--- config.mk ---
export PLATFORM = asap7
export DESIGN_NAME = control_fsm
export DESIGN_NICKNAME = d
export VERILOG_FILES = /design/src/rtl/ctrl_pkg.sv /design/src/rtl/ctrl_decode.sv /design/src/rtl/control_fsm.sv
export SDC_FILE = /design/constraint.sdc
export NUM_CORES = 1
export LEC_CHECK = 0
export BUFFER_PORTS_ARGS = -buffer_cell BUFx2_ASAP7_75t_R
export CELL_PAD_IN_SITES_DETAIL_PLACEMENT = 0
export CELL_PAD_IN_SITES_GLOBAL_PLACEMENT = 1
export CORE_ASPECT_RATIO = 1.1
export CORE_MARGIN = 1
export CORE_UTILIZATION = 35
export CORNER = WC
export DETAILED_ROUTE_END_ITERATION = 8
export PLACE_DENSITY = 0.67
export SYNTH_ARGS = -nofsm -noshare
export SYNTH_HDL_FRONTEND = slang
export SYNTH_SLANG_ARGS = --single-unit
--- constraint.sdc ---
# times in ps, capacitances in fF
create_clock -name clk -period 590 [get_ports clk]
set_input_delay 88.5 -clock clk [delete_from_list [all_inputs] [get_ports clk]]
set_output_delay 88.5 -clock clk [all_outputs]
set_load 2 [all_outputs]
--- src/rtl/ctrl_pkg.sv ---
// Shared definitions for the multicycle control FSM: state enum, opcodes, mux/ALU encodings.
// Build option CTRL_ADDI_EN adds the ADDI_EX/ADDI_WB states and addi decode.
package ctrl_pkg;

`ifdef CTRL_ADDI_EN
  typedef enum logic [3:0] {
    ST_IDLE     = 4'd0,
    ST_FETCH    = 4'd1,
    ST_DECODE   = 4'd2,
    ST_MEMADR   = 4'd3,
    ST_MEMRD    = 4'd4,
    ST_MEMWB    = 4'd5,
    ST_MEMWR    = 4'd6,
    ST_RTYPE_EX = 4'd7,
    ST_RTYPE_WB = 4'd8,
    ST_BRANCH   = 4'd9,
    ST_JUMP     = 4'd10,
    ST_ADDI_EX  = 4'd11,
    ST_ADDI_WB  = 4'd12
  } state_e;
`else
  typedef enum logic [3:0] {
    ST_IDLE     = 4'd0,
    ST_FETCH    = 4'd1,
    ST_DECODE   = 4'd2,
    ST_MEMADR   = 4'd3,
    ST_MEMRD    = 4'd4,
    ST_MEMWB    = 4'd5,
    ST_MEMWR    = 4'd6,
    ST_RTYPE_EX = 4'd7,
    ST_RTYPE_WB = 4'd8,
    ST_BRANCH   = 4'd9,
    ST_JUMP     = 4'd10
  } state_e;
`endif

  localparam logic [5:0] OP_RTYPE = 6'b000000;
  localparam logic [5:0] OP_LW    = 6'b100011;
  localparam logic [5:0] OP_SW    = 6'b101011;
  localparam logic [5:0] OP_BEQ   = 6'b000100;
  localparam logic [5:0] OP_J     = 6'b000010;
  localparam logic [5:0] OP_ADDI  = 6'b001000;

  localparam logic [1:0] ALU_OP_ADD   = 2'b00;
  localparam logic [1:0] ALU_OP_SUB   = 2'b01;
  localparam logic [1:0] ALU_OP_FUNCT = 2'b10;

  localparam logic [1:0] SRC_B_REG   = 2'b00;
  localparam logic [1:0] SRC_B_FOUR  = 2'b01;
  localparam logic [1:0] SRC_B_IMM   = 2'b10;
  localparam logic [1:0] SRC_B_BROFF = 2'b11;

  localparam logic [1:0] PC_SRC_ALU    = 2'b00;
  localparam logic [1:0] PC_SRC_ALUOUT = 2'b01;
  localparam logic [1:0] PC_SRC_JUMP   = 2'b10;

  // One bundle of every Moore control line, so decode can default it to zero in one go.
  typedef struct packed {
    logic       reg_dst;
    logic       reg_write;
    logic       mem_to_reg;
    logic       mem_read;
    logic       mem_write;
    logic       ir_write;
    logic       i_or_d;
    logic       pc_write;
    logic       pc_write_cond;
    logic       alu_src_a;
    logic [1:0] alu_src_b;
    logic [1:0] alu_op;
    logic [1:0] pc_source;
  } ctrl_t;

endpackage

--- src/rtl/ctrl_decode.sv ---
// Combinational next-state and control-line decode for control_fsm.
// Build option CTRL_ADDI_EN enables the addi path; otherwise addi takes the illegal path.
module ctrl_decode
  import ctrl_pkg::*;
(
  input  state_e     state,
  input  logic [5:0] opcode,
  input  logic       mem_ready,
  output state_e     next_state,
  output ctrl_t      ctrl,
  output logic       illegal,
  output logic       retire
);

  always_comb begin
    next_state = state;
    ctrl       = '0;
    illegal    = 1'b0;
    retire     = 1'b0;
    case (state)
      ST_IDLE: begin
        next_state = ST_FETCH;
      end
      // IR load and PC increment only fire in the cycle the memory completes.
      ST_FETCH: begin
        ctrl.mem_read  = 1'b1;
        ctrl.i_or_d    = 1'b0;
        ctrl.alu_src_b = SRC_B_FOUR;
        ctrl.alu_op    = ALU_OP_ADD;
        ctrl.pc_source = PC_SRC_ALU;
        if (mem_ready) begin
          ctrl.ir_write = 1'b1;
          ctrl.pc_write = 1'b1;
          next_state    = ST_DECODE;
        end
      end
      ST_DECODE: begin
        ctrl.alu_src_b = SRC_B_BROFF;
        ctrl.alu_op    = ALU_OP_ADD;
        case (opcode)
          OP_LW, OP_SW: next_state = ST_MEMADR;
          OP_RTYPE:     next_state = ST_RTYPE_EX;
          OP_BEQ:       next_state = ST_BRANCH;
          OP_J:         next_state = ST_JUMP;
`ifdef CTRL_ADDI_EN
          OP_ADDI:      next_state = ST_ADDI_EX;
`endif
          default: begin
            next_state = ST_FETCH;
            illegal    = 1'b1;
          end
        endcase
      end
      ST_MEMADR: begin
        ctrl.alu_src_a = 1'b1;
        ctrl.alu_src_b = SRC_B_IMM;
        next_state     = (opcode == OP_SW) ? ST_MEMWR : ST_MEMRD;
      end
      ST_MEMRD: begin
        ctrl.i_or_d   = 1'b1;
        ctrl.mem_read = 1'b1;
        if (mem_ready) next_state = ST_MEMWB;
      end
      ST_MEMWB: begin
        ctrl.reg_write  = 1'b1;
        ctrl.mem_to_reg = 1'b1;
        ctrl.reg_dst    = 1'b0;
        next_state      = ST_FETCH;
        retire          = 1'b1;
      end
      // A store retires on the same edge its memory write completes.
      ST_MEMWR: begin
        ctrl.i_or_d    = 1'b1;
        ctrl.mem_write = 1'b1;
        if (mem_ready) begin
          next_state = ST_FETCH;
          retire     = 1'b1;
        end
      end
      ST_RTYPE_EX: begin
        ctrl.alu_src_a = 1'b1;
        ctrl.alu_src_b = SRC_B_REG;
        ctrl.alu_op    = ALU_OP_FUNCT;
        next_state     = ST_RTYPE_WB;
      end
      ST_RTYPE_WB: begin
        ctrl.reg_write = 1'b1;
        ctrl.reg_dst   = 1'b1;
        next_state     = ST_FETCH;
        retire         = 1'b1;
      end
      ST_BRANCH: begin
        ctrl.alu_src_a     = 1'b1;
        ctrl.alu_op        = ALU_OP_SUB;
        ctrl.pc_write_cond = 1'b1;
        ctrl.pc_source     = PC_SRC_ALUOUT;
        next_state         = ST_FETCH;
        retire             = 1'b1;
      end
      ST_JUMP: begin
        ctrl.pc_write  = 1'b1;
        ctrl.pc_source = PC_SRC_JUMP;
        next_state     = ST_FETCH;
        retire         = 1'b1;
      end
`ifdef CTRL_ADDI_EN
      ST_ADDI_EX: begin
        ctrl.alu_src_a = 1'b1;
        ctrl.alu_src_b = SRC_B_IMM;
        ctrl.alu_op    = ALU_OP_ADD;
        next_state     = ST_ADDI_WB;
      end
      ST_ADDI_WB: begin
        ctrl.reg_write = 1'b1;
        ctrl.reg_dst   = 1'b0;
        next_state     = ST_FETCH;
        retire         = 1'b1;
      end
`endif
      default: begin
        next_state = ST_IDLE;
      end
    endcase
  end

endmodule

--- src/rtl/control_fsm.sv ---
// Multicycle MIPS-style control FSM: state, retired-instruction counter and illegal-opcode pulse.
// Build option CTRL_ADDI_EN enables addi support in the decoder.
module control_fsm
  import ctrl_pkg::*;
(
  input  logic        clk,
  input  logic        rst_n,
  input  logic [5:0]  opcode,
  input  logic        mem_ready,
  output logic        reg_dst,
  output logic        reg_write,
  output logic        mem_to_reg,
  output logic        mem_read,
  output logic        mem_write,
  output logic        ir_write,
  output logic        i_or_d,
  output logic        pc_write,
  output logic        pc_write_cond,
  output logic        alu_src_a,
  output logic [1:0]  alu_src_b,
  output logic [1:0]  alu_op,
  output logic [1:0]  pc_source,
  output logic        illegal_op,
  output logic [31:0] instr_count,
  output logic [3:0]  state
);

  state_e      state_q;
  state_e      next_state;
  ctrl_t       ctrl;
  logic        decode_illegal;
  logic        retire;
  logic [31:0] count_q;

  ctrl_decode u_decode (
    .state      (state_q),
    .opcode     (opcode),
    .mem_ready  (mem_ready),
    .next_state (next_state),
    .ctrl       (ctrl),
    .illegal    (decode_illegal),
    .retire     (retire)
  );

  // Reset wins over any in-flight memory access; the counter wraps naturally.
  always_ff @(posedge clk) begin
    if (!rst_n) begin
      state_q    <= ST_IDLE;
      count_q    <= '0;
      illegal_op <= 1'b0;
    end else begin
      state_q    <= next_state;
      illegal_op <= decode_illegal;
      if (retire) count_q <= count_q + 32'd1;
    end
  end

  assign reg_dst       = ctrl.reg_dst;
  assign reg_write     = ctrl.reg_write;
  assign mem_to_reg    = ctrl.mem_to_reg;
  assign mem_read      = ctrl.mem_read;
  assign mem_write     = ctrl.mem_write;
  assign ir_write      = ctrl.ir_write;
  assign i_or_d        = ctrl.i_or_d;
  assign pc_write      = ctrl.pc_write;
  assign pc_write_cond = ctrl.pc_write_cond;
  assign alu_src_a     = ctrl.alu_src_a;
  assign alu_src_b     = ctrl.alu_src_b;
  assign alu_op        = ctrl.alu_op;
  assign pc_source     = ctrl.pc_source;
  assign instr_count   = count_q;
  assign state         = state_q;

endmodule

==> results of run 1 <==
-- worst max-delay path, stage by stage (launching register included) --
cell,delay [ps]
DFFHQNx1,132
INVx1,33
BUFx2,52
AND2x2,40
AND4x1,50
OR2x2,32
BUFx2,29
-- flip-flops by register name, indices dropped and copies added, names as in the netlist --
signal and flops:
illegal_op 1, instr_count 32, state 4
-- per-stage QoR --
stage                     setup WS (ps)  std cells  utilization, %  hold slack (ps)
after floorplan                     135        316               -             98.1
after global placement              112        437            40.8             94.5
after detailed placement            111        437            40.8             96.1
after CTS                          49.9        444            41.3             80.8
after global routing               31.0        444            41.3             76.6
final                              54.6        444            41.3             83.4
-- power by group through the flow --
stage	sequential (uW)	combinational (uW)	clock, uW
2_1_floorplan	67.3	48.3	0
3_3_place_gp	69.5	55.3	0
3_5_place_dp	69.6	55.1	0
4_1_cts	66.9	55.3	30.2
5_1_grt	67.3	57.6	31.5
6_report	66.9	54.7	29.1
-- cells by family after synthesis --
group | after synthesis | share of synthesized area, %
AOI/OAI and AO/OA | 61 | 20.3
DFF | 37 | 29.8
xor gates and xnor gates | 5 | 2.22
and+or+nand+nor | 136 | 36.1
buffers and inverters | 77 | 11.6
-- per-layer routing --
metal,part of all wire [%],track usage (%),routed length (um)
M3,51,14.3,419
M2,39,14.5,316
M6,0,0,0
M5,3.4,2.18,28
M7,0,0,0
M4,6.6,2.01,54
-- area by class of cell --
type                    instances  area [um2]
clock buffers                   7       0.554
flip-flops and latches         37        10.8
fillers                       580        59.7
well taps                      78        2.27
multi-input cells             202        21.2
inverters                      53        2.38
repair buffers                 67        4.88
-- cells in the final DEF, fill, tap and decap left out, types with 6 or more instances in the layout --
cell / synthesis / routed
INVx1: 49 / 49
BUFx2: 19 / 73
OR4x1: 18 / 18
AND3x1: 20 / 20
OA21x2: 7 / 7
OA211x2: 10 / 10
OR2x2: 7 / 7
AND4x1: 6 / 6
AND2x2: 22 / 22
DFFHQNx1: 37 / 37
OAI21x1: 7 / 7
AO21x1: 19 / 19
OR5x1: 9 / 9
OR3x1: 23 / 23
NOR2x1: 11 / 11
AND5x1: 6 / 6
-- worst paths after layout --
path                                      start         endpoint  slack (ps)  cells past startpoint
worst max register to register         state[2]  instr_count[13]         105                      5
worst max-delay path                   state[0]         pc_write          55                      6
worst min-delay path                  opcode[1]       illegal_op          83                      3
worst min register to register  instr_count[31]  instr_count[31]          96                      3
==> impl_metrics.yaml, run 1 <==
routing:
  wirelength_um: 820
  wl_per_cell_um: 1.85
  drt_iter0_drc: 81
  post-route-drc-count: 0
  ant_nets: 0
  dr.pass1.iters: 2
  vias_per_cell: 6.65
  vias: 2952
yosys:
  yosysTopAreaCellShare_pct: 29.8
  syn_area_um2: 36.2
  synthCells: 316
  yosys-top-cells-area: "DFFHQNx1 30%, INVx1 5.9%, OR3x1 5.6%"
  synth.most_common_cell: "INVx1"
  synth_top_area_cell: "DFFHQNx1"
  syn_avg_cell_area_um2: 0.115
  yosysUniqueCellTypes: 32
  synth-async-reset-ratio_pct: 0
  synth_seq_cells: 37
  seq_area_frac_synth_pct: 29.8
  synthFlopType: "DFFHQNx1"
  yosys_warnings: 1
  synth_common_cells: "49 x INVx1, 37 x DFFHQNx1, 23 x OR3x1, 22 x AND2x2, 20 x AND3x1"
  synth_fp_nets: 325
cts:
  cts-root-buf: "BUFx2"
  cts_buffers: 5
  insertion_delay_ps: 79
  clock_path_buffers: 2
  cts_sinks: 37
  path_clk_slew_ps: 52
  cts_resized: 0
  postCtsHoldBufs: 0
  htreeDepth: 2
  cts_setup_buffers: 0
  cts_tree: "built"
global_route:
  grt_pass1_wl_um: 1320
  grt_max_degree: 34
  first_global_vias: 2842
  track_usage_pct: 6.80
  grt_overflow: 0
timing:
  slew_violations: 0
  hold_viol: 0
  rsz0062_at_grt: "no"
  finalCritPeriodShare_pct: 90.7
  tightestPinTransition_ps: 173
  setup_viol: 0
  fin_crit_ps: 535
  relSlewSlack_pct: 46.0
  finalSetupTns_ps: 0
  fmax_mhz: 1870
  fin_skew_ps: 7.70
critical_path:
  critical_path_class: "reg2out"
  cp_max_fo: 12
  worstSetupStartpointType: "register"
  required_ps: 501
  critPathCaptureType: "primary output"
  cp.arrival_ps: 447
placement:
  dpl_cell_area_um2: 41.5
  dp_hpwl_um: 632
  portBuffers: 61
  place_congestion: 0.523
final_layout:
  layout-drive-gt1-share_pct: 39.9
  fin_nets: 375
  synthToLayoutAreaGrowth_pct: 16.3
  fin_area_um2: 42.1
  diodes: 0
pwr:
  sw_frac_of_total_pct: 33.4
  intPower_uw: 99.7
  power.clock.fraction_pct: 19.3
  p_leak_uw: 0.564
  p_switching_uw: 50.4
  ir_drop_uv: 832
  pwr-share-comb_pct: 36.3
  seqPwrFrac_pct: 44.4
  power_density_nw_per_um2: 3580
  p_total_uw: 151
floorplan:
  io_pins: 62
  initial_core_util_pct: 35.6
  fp.dieW_um: 11.7
  row_count: 39
  fp.dieH_um: 12.7
  dieArea_um2: 148
  core_area_um2: 102
status:
  outcome: "finished, final reports clean"
min_path:
  hp-class: "in2reg"
job:
  cap_violations: 0
(Power assumes the default switching activity.)
==> run 2, diff against run 1 <==
--- a/config.mk
+++ b/config.mk
@@ -5,6 +5,7 @@
 export SDC_FILE = /design/constraint.sdc
 export NUM_CORES = 1
 export LEC_CHECK = 0
+export ABC_CLOCK_PERIOD_IN_PS = 564
 export BUFFER_PORTS_ARGS = -buffer_cell BUFx2_ASAP7_75t_R
 export CELL_PAD_IN_SITES_DETAIL_PLACEMENT = 0
 export CELL_PAD_IN_SITES_GLOBAL_PLACEMENT = 1
==> constraint.sdc (replaced) <==
# times in ps, capacitances in fF
create_clock -name clk -period 564 [get_ports clk]
set_input_delay 84.6 -clock clk [delete_from_list [all_inputs] [get_ports clk]]
set_output_delay 84.6 -clock clk [all_outputs]
set_load 2 [all_outputs]
==> run 2 against run 1 <==
Net effect:
- sequential share of layout area decreased by 0.11 points
- critical path depth unchanged
- non-clock buffer count decreased by 1
- register-to-register slack got worse by 35 ps
- wire length decreased by 0.24%
- clock-buffer cell count increased by 1
- critical path type unchanged
- highest routed layer unchanged
- utilization increased by 0.17 points
- sequential power increased by 3.6%
- clock skew increased by 0.91 ps
==> impl_metrics.yaml, run 2 (synthesis gave the netlist of run 1 again) <==
status:
  outcome: "finished, final reports clean"
floorplan:
  core_area_um2: 102
  dieArea_um2: 148
  fp.dieH_um: 12.7
  io_pins: 62
  row_count: 39
  fp.dieW_um: 11.7
  initial_core_util_pct: 35.6
final_layout:
  diodes: 0
  largest_register_ffs: 32
  fin_nets: 374
  layout-drive-gt1-share_pct: 39.9
  utilization_pct: 41.5
  fin_area_um2: 42.3
  synthToLayoutAreaGrowth_pct: 16.8
  final_cell_mix: "71 x BUFx2, 49 x INVx1, 37 x DFFHQNx1"
  post_layout_nonfiller_instances: 444
  mostFrequentLayoutCell: "BUFx2"
min_path:
  hp-class: "in2reg"
cts:
  cts_buffers: 5
  insertion_delay_ps: 80
  path_clk_slew_ps: 52
  htreeDepth: 2
  cts_setup_buffers: 0
  cts-root-buf: "BUFx2"
  cts_resized: 0
  postCtsHoldBufs: 0
  clock_path_buffers: 2
  cts_sinks: 37
  cts_tree: "built"
timing:
  relSlewSlack_pct: 32.6
  setup_viol: 0
  slew_violations: 0
  fin_skew_ps: 8.62
  fmax_mhz: 1970
  finalCritPeriodShare_pct: 90.1
  rsz0062_at_grt: "no"
  fin_crit_ps: 508
  finalSetupTns_ps: 0
  tightestPinTransition_ps: 216
  hold_viol: 0
routing:
  vias: 2983
  wl_m2_um: 308
  dr_wl_m4_um: 61
  drt_iter0_drc: 84
  ant_nets: 0
  post-route-drc-count: 0
  dr.pass1.iters: 4
  wirelength_um: 818
  wl_per_cell_um: 1.84
  vias_per_cell: 6.72
  wl_m3_um: 421
placement:
  dp_hpwl_um: 614
  dp.cells: 436
  portBuffers: 61
  dpl_cell_area_um2: 41.5
  place_congestion: 0.514
critical_path:
  required_ps: 479
  critPathCaptureType: "primary output"
  cp_max_fo: 9
  cp.arrival_ps: 424
  worstSetupStartpointType: "register"
  critical_path_class: "reg2out"
global_route:
  grt_max_degree: 42
  first_global_vias: 2845
  track_usage_pct: 6.74
  grt_pass1_wl_um: 1320
  grt_overflow: 0
pwr:
  ir_drop_uv: 1050
  power_density_nw_per_um2: 3950
  p_total_uw: 167
  p_leak_uw: 0.567
job:
  cap_violations: 0
[run 2: changes by cell type in the layout (fill, tap and decap cells not counted)]
cell,change
BUFx2,-2
BUFx10,+1
BUFx4f,+1
[run 2: layer usage]
| layer | vias up | GRT usage [%] | part of all wire [%] |
|---|---|---|---|
| M1 | 1204 | - | - |
| M2 | 1593 | 14.2 | 38 |
| M3 | 144 | 14.4 | 51 |
| M4 | 42 | 2.25 | 7.5 |
| M5 | 0 | 1.85 | 3.3 |
| M6 | 0 | 0 | 0 |
| M7 | - | 0 | 0 |
[run 2: layout make-up]
cell class                      count  area [um2]
Multi-Input combinational cell    202        21.2
Sequential cell                    37        10.8
Timing Repair Buffer               66        4.81
Tap cell                           78        2.27
Inverter                           53        2.38
Fill cell                         564        59.5
Clock buffer                        8       0.802
[run 2: path summary, 6_finish.rpt]
path                                       from               to  slack [ps]  depth (start not counted)
worst max-delay path                   state[0]         pc_write          56                          6
worst min-delay path                  opcode[1]       illegal_op          81                          3
worst min register to register  instr_count[31]  instr_count[31]          96                          3
worst max register to register         state[1]  instr_count[17]          70                          6
[run 2: critical path: stages, from the launching register on]
cell and delay (ps):
DFFHQNx1 115, INVx1 28, BUFx2 49, AND2x2 40, AND4x1 51, OR2x2 33, BUFx2 29
[run 2: power by group]
part | switching (uW) | total, uW | internal [uW] | leakage (uW)
Sequential | 3.55 | 69.3 | 65.6 | 0.0934
Combinational | 30.1 | 58.8 | 28.2 | 0.461
Clock | 20.8 | 38.8 | 17.9 | 0.0127
[run 2: per-stage QoR]
stage / hold WS, ps / worst slack (ps)
CTS: 78.4 / 53.9
global route: 75.5 / 35.7
floorplan: 98.1 / 109
detailed placement: 98.8 / 73.4
finish: 80.7 / 55.9
global placement: 94.8 / 78.1
==> run 3, diff against run 2 <==
--- a/config.mk
+++ b/config.mk
@@ -11,10 +11,11 @@
 export CELL_PAD_IN_SITES_GLOBAL_PLACEMENT = 1
 export CORE_ASPECT_RATIO = 1.1
 export CORE_MARGIN = 1
-export CORE_UTILIZATION = 35
+export CORE_UTILIZATION = 42
 export CORNER = WC
+export CTS_CLUSTER_DIAMETER = 10
 export DETAILED_ROUTE_END_ITERATION = 8
-export PLACE_DENSITY = 0.67
+export PLACE_DENSITY = 0.79
 export SYNTH_ARGS = -nofsm -noshare
 export SYNTH_HDL_FRONTEND = slang
 export SYNTH_SLANG_ARGS = --single-unit
==> run 3 against run 2 <==
Net effect:
- register-to-register slack worse by 11 ps
- sequential share of layout area up 0.20 points
- global-route usage increased by 0.99 points
- wire length is 3.3% lower
- largest power group unchanged
- critical path depth is the same
- first-iteration DRC count is 26% lower
- clock-buffer cell count fell by 1
- critical endpoint unchanged
- design area decreased by 0.79%
- largest cell class unchanged
==> impl_metrics.yaml, run 3 (synthesis gave the netlist of run 1 again) <==
status:
  outcome: "finished, final reports clean"
timing:
  setup_viol: 0
  finalCritPeriodShare_pct: 90.3
  fmax_mhz: 1960
  finalWorstSetupSlack_ps: 54.7
  hold_viol: 0
  tightestPinTransition_ps: 215
  finalSetupTns_ps: 0
  fin_crit_ps: 509
  fin_skew_ps: 8.54
  relSlewSlack_pct: 32.8
  slew_violations: 0
  rsz0062_at_grt: "no"
  holdWs_ps: 79.8
routing:
  dr_wl_m4_um: 68
  vias: 2984
  wl_per_cell_um: 1.81
  wl_m3_um: 402
  wl_m2_um: 290
  post-route-drc-count: 0
  dr.pass1.iters: 3
  ant_nets: 0
  wirelength_um: 791
  vias_per_cell: 6.83
  drt_iter0_drc: 62
pwr:
  p_leak_uw: 0.565
  power_density_nw_per_um2: 3830
  ir_drop_uv: 947
cts:
  clock_path_buffers: 2
  cts_tree: "built"
  postCtsHoldBufs: 0
  cts_sinks: 37
  insertion_delay_ps: 81
  htreeDepth: 2
  cts-root-buf: "BUFx2"
  path_clk_slew_ps: 56
  cts_setup_buffers: 0
  cts_resized: 0
  cts_buffers: 5
final_layout:
  layout-drive-gt1-share_pct: 40.1
  final_cell_mix: "73 x BUFx2, 49 x INVx1, 37 x DFFHQNx1"
  largest_register_ffs: 32
  synthToLayoutAreaGrowth_pct: 15.8
  fin_area_um2: 41.9
  diodes: 0
  mostFrequentLayoutCell: "BUFx2"
  post_layout_nonfiller_instances: 437
  fin_nets: 375
global_route:
  grt_max_degree: 42
  first_global_vias: 2919
  track_usage_pct: 7.73
  grt_overflow: 0
  grt_pass1_wl_um: 1320
floorplan:
  row_count: 35
  io_pins: 62
  core_area_um2: 83.2
  fp.dieW_um: 10.9
  initial_core_util_pct: 43.5
  fp.dieH_um: 11.7
  dieArea_um2: 127
job:
  cap_violations: 0
critical_path:
  critPathCaptureType: "primary output"
  critical_path_class: "reg2out"
  worstSetupStartpointType: "register"
  cpPeakStageDelay_ps: 114
  cp.arrival_ps: 425
  cp_max_fo: 9
  critPathMostFrequentCell: "BUFx2"
  required_ps: 479
  cp_cell_sequence: "INVx1, BUFx2, AND2x2, AND4x1, OR2x2, BUFx2"
  slowest_stage: "DFFHQNx1"
min_path:
  hp-class: "in2reg"
placement:
  dp.cells: 429
  dpl_cell_area_um2: 41.3
  portBuffers: 61
  dp_hpwl_um: 595
  post-place-ws_ps: 67.4
  place_congestion: 0.546
[run 3: changes by cell type in the layout (fill, tap and decap cells not counted), sizes merged]
cell | previous run | this run
INV | 53 | 54
[run 3: worst max-delay path, delay by kind of cell, from the launching register on]
kind,cells,cell delay (ps)
and+or+nand+nor,3,123
DFF,1,114
buffers and inverters,3,107
[run 3: stage by stage]
stage                     power (uW)  utilization (%)
final                            161             50.4
after global routing             166             50.4
after CTS                        161             50.4
after detailed placement         131             49.6
after global placement           131             49.6
after floorplan                  121                -
[run 3: path summary, 6_finish.rpt]
path,from,to,slack [ps],depth (start not counted)
worst max register to register,state[1],instr_count[23],59,6
worst min register to register,instr_count[31],instr_count[31],96,3
worst max-delay path,state[0],pc_write,55,6
worst min-delay path,opcode[1],illegal_op,80,3
[run 3: final cells by class]
class / count / area [um2]
Multi-Input combinational cell: 202 / 21.2
Clock inverter: 1 / 0.0729
Clock buffer: 7 / 0.554
Tap cell: 70 / 2.04
Timing Repair Buffer: 67 / 4.88
Sequential cell: 37 / 10.8
Inverter: 53 / 2.38
Fill cell: 476 / 41.3
[run 3: power by group]
| part | switching (uW) | internal (uW) | total [uW] |
|---|---|---|---|
| Sequential | 4.39 | 65.6 | 70.1 |
| Clock | 20.8 | 11.6 | 32.4 |
| Combinational | 29.3 | 28.3 | 58.0 |
[run 3: layer usage]
layer / share of wire, % / global-route usage [%] / up-vias
M6: 0 / 0 / 0
M7: 0 / 0 / -
M4: 8.6 / 2.98 / 41
M3: 51 / 16.2 / 153
M2: 37 / 16.0 / 1584
M1: - / - / 1206
M5: 3.8 / 2.34 / 0
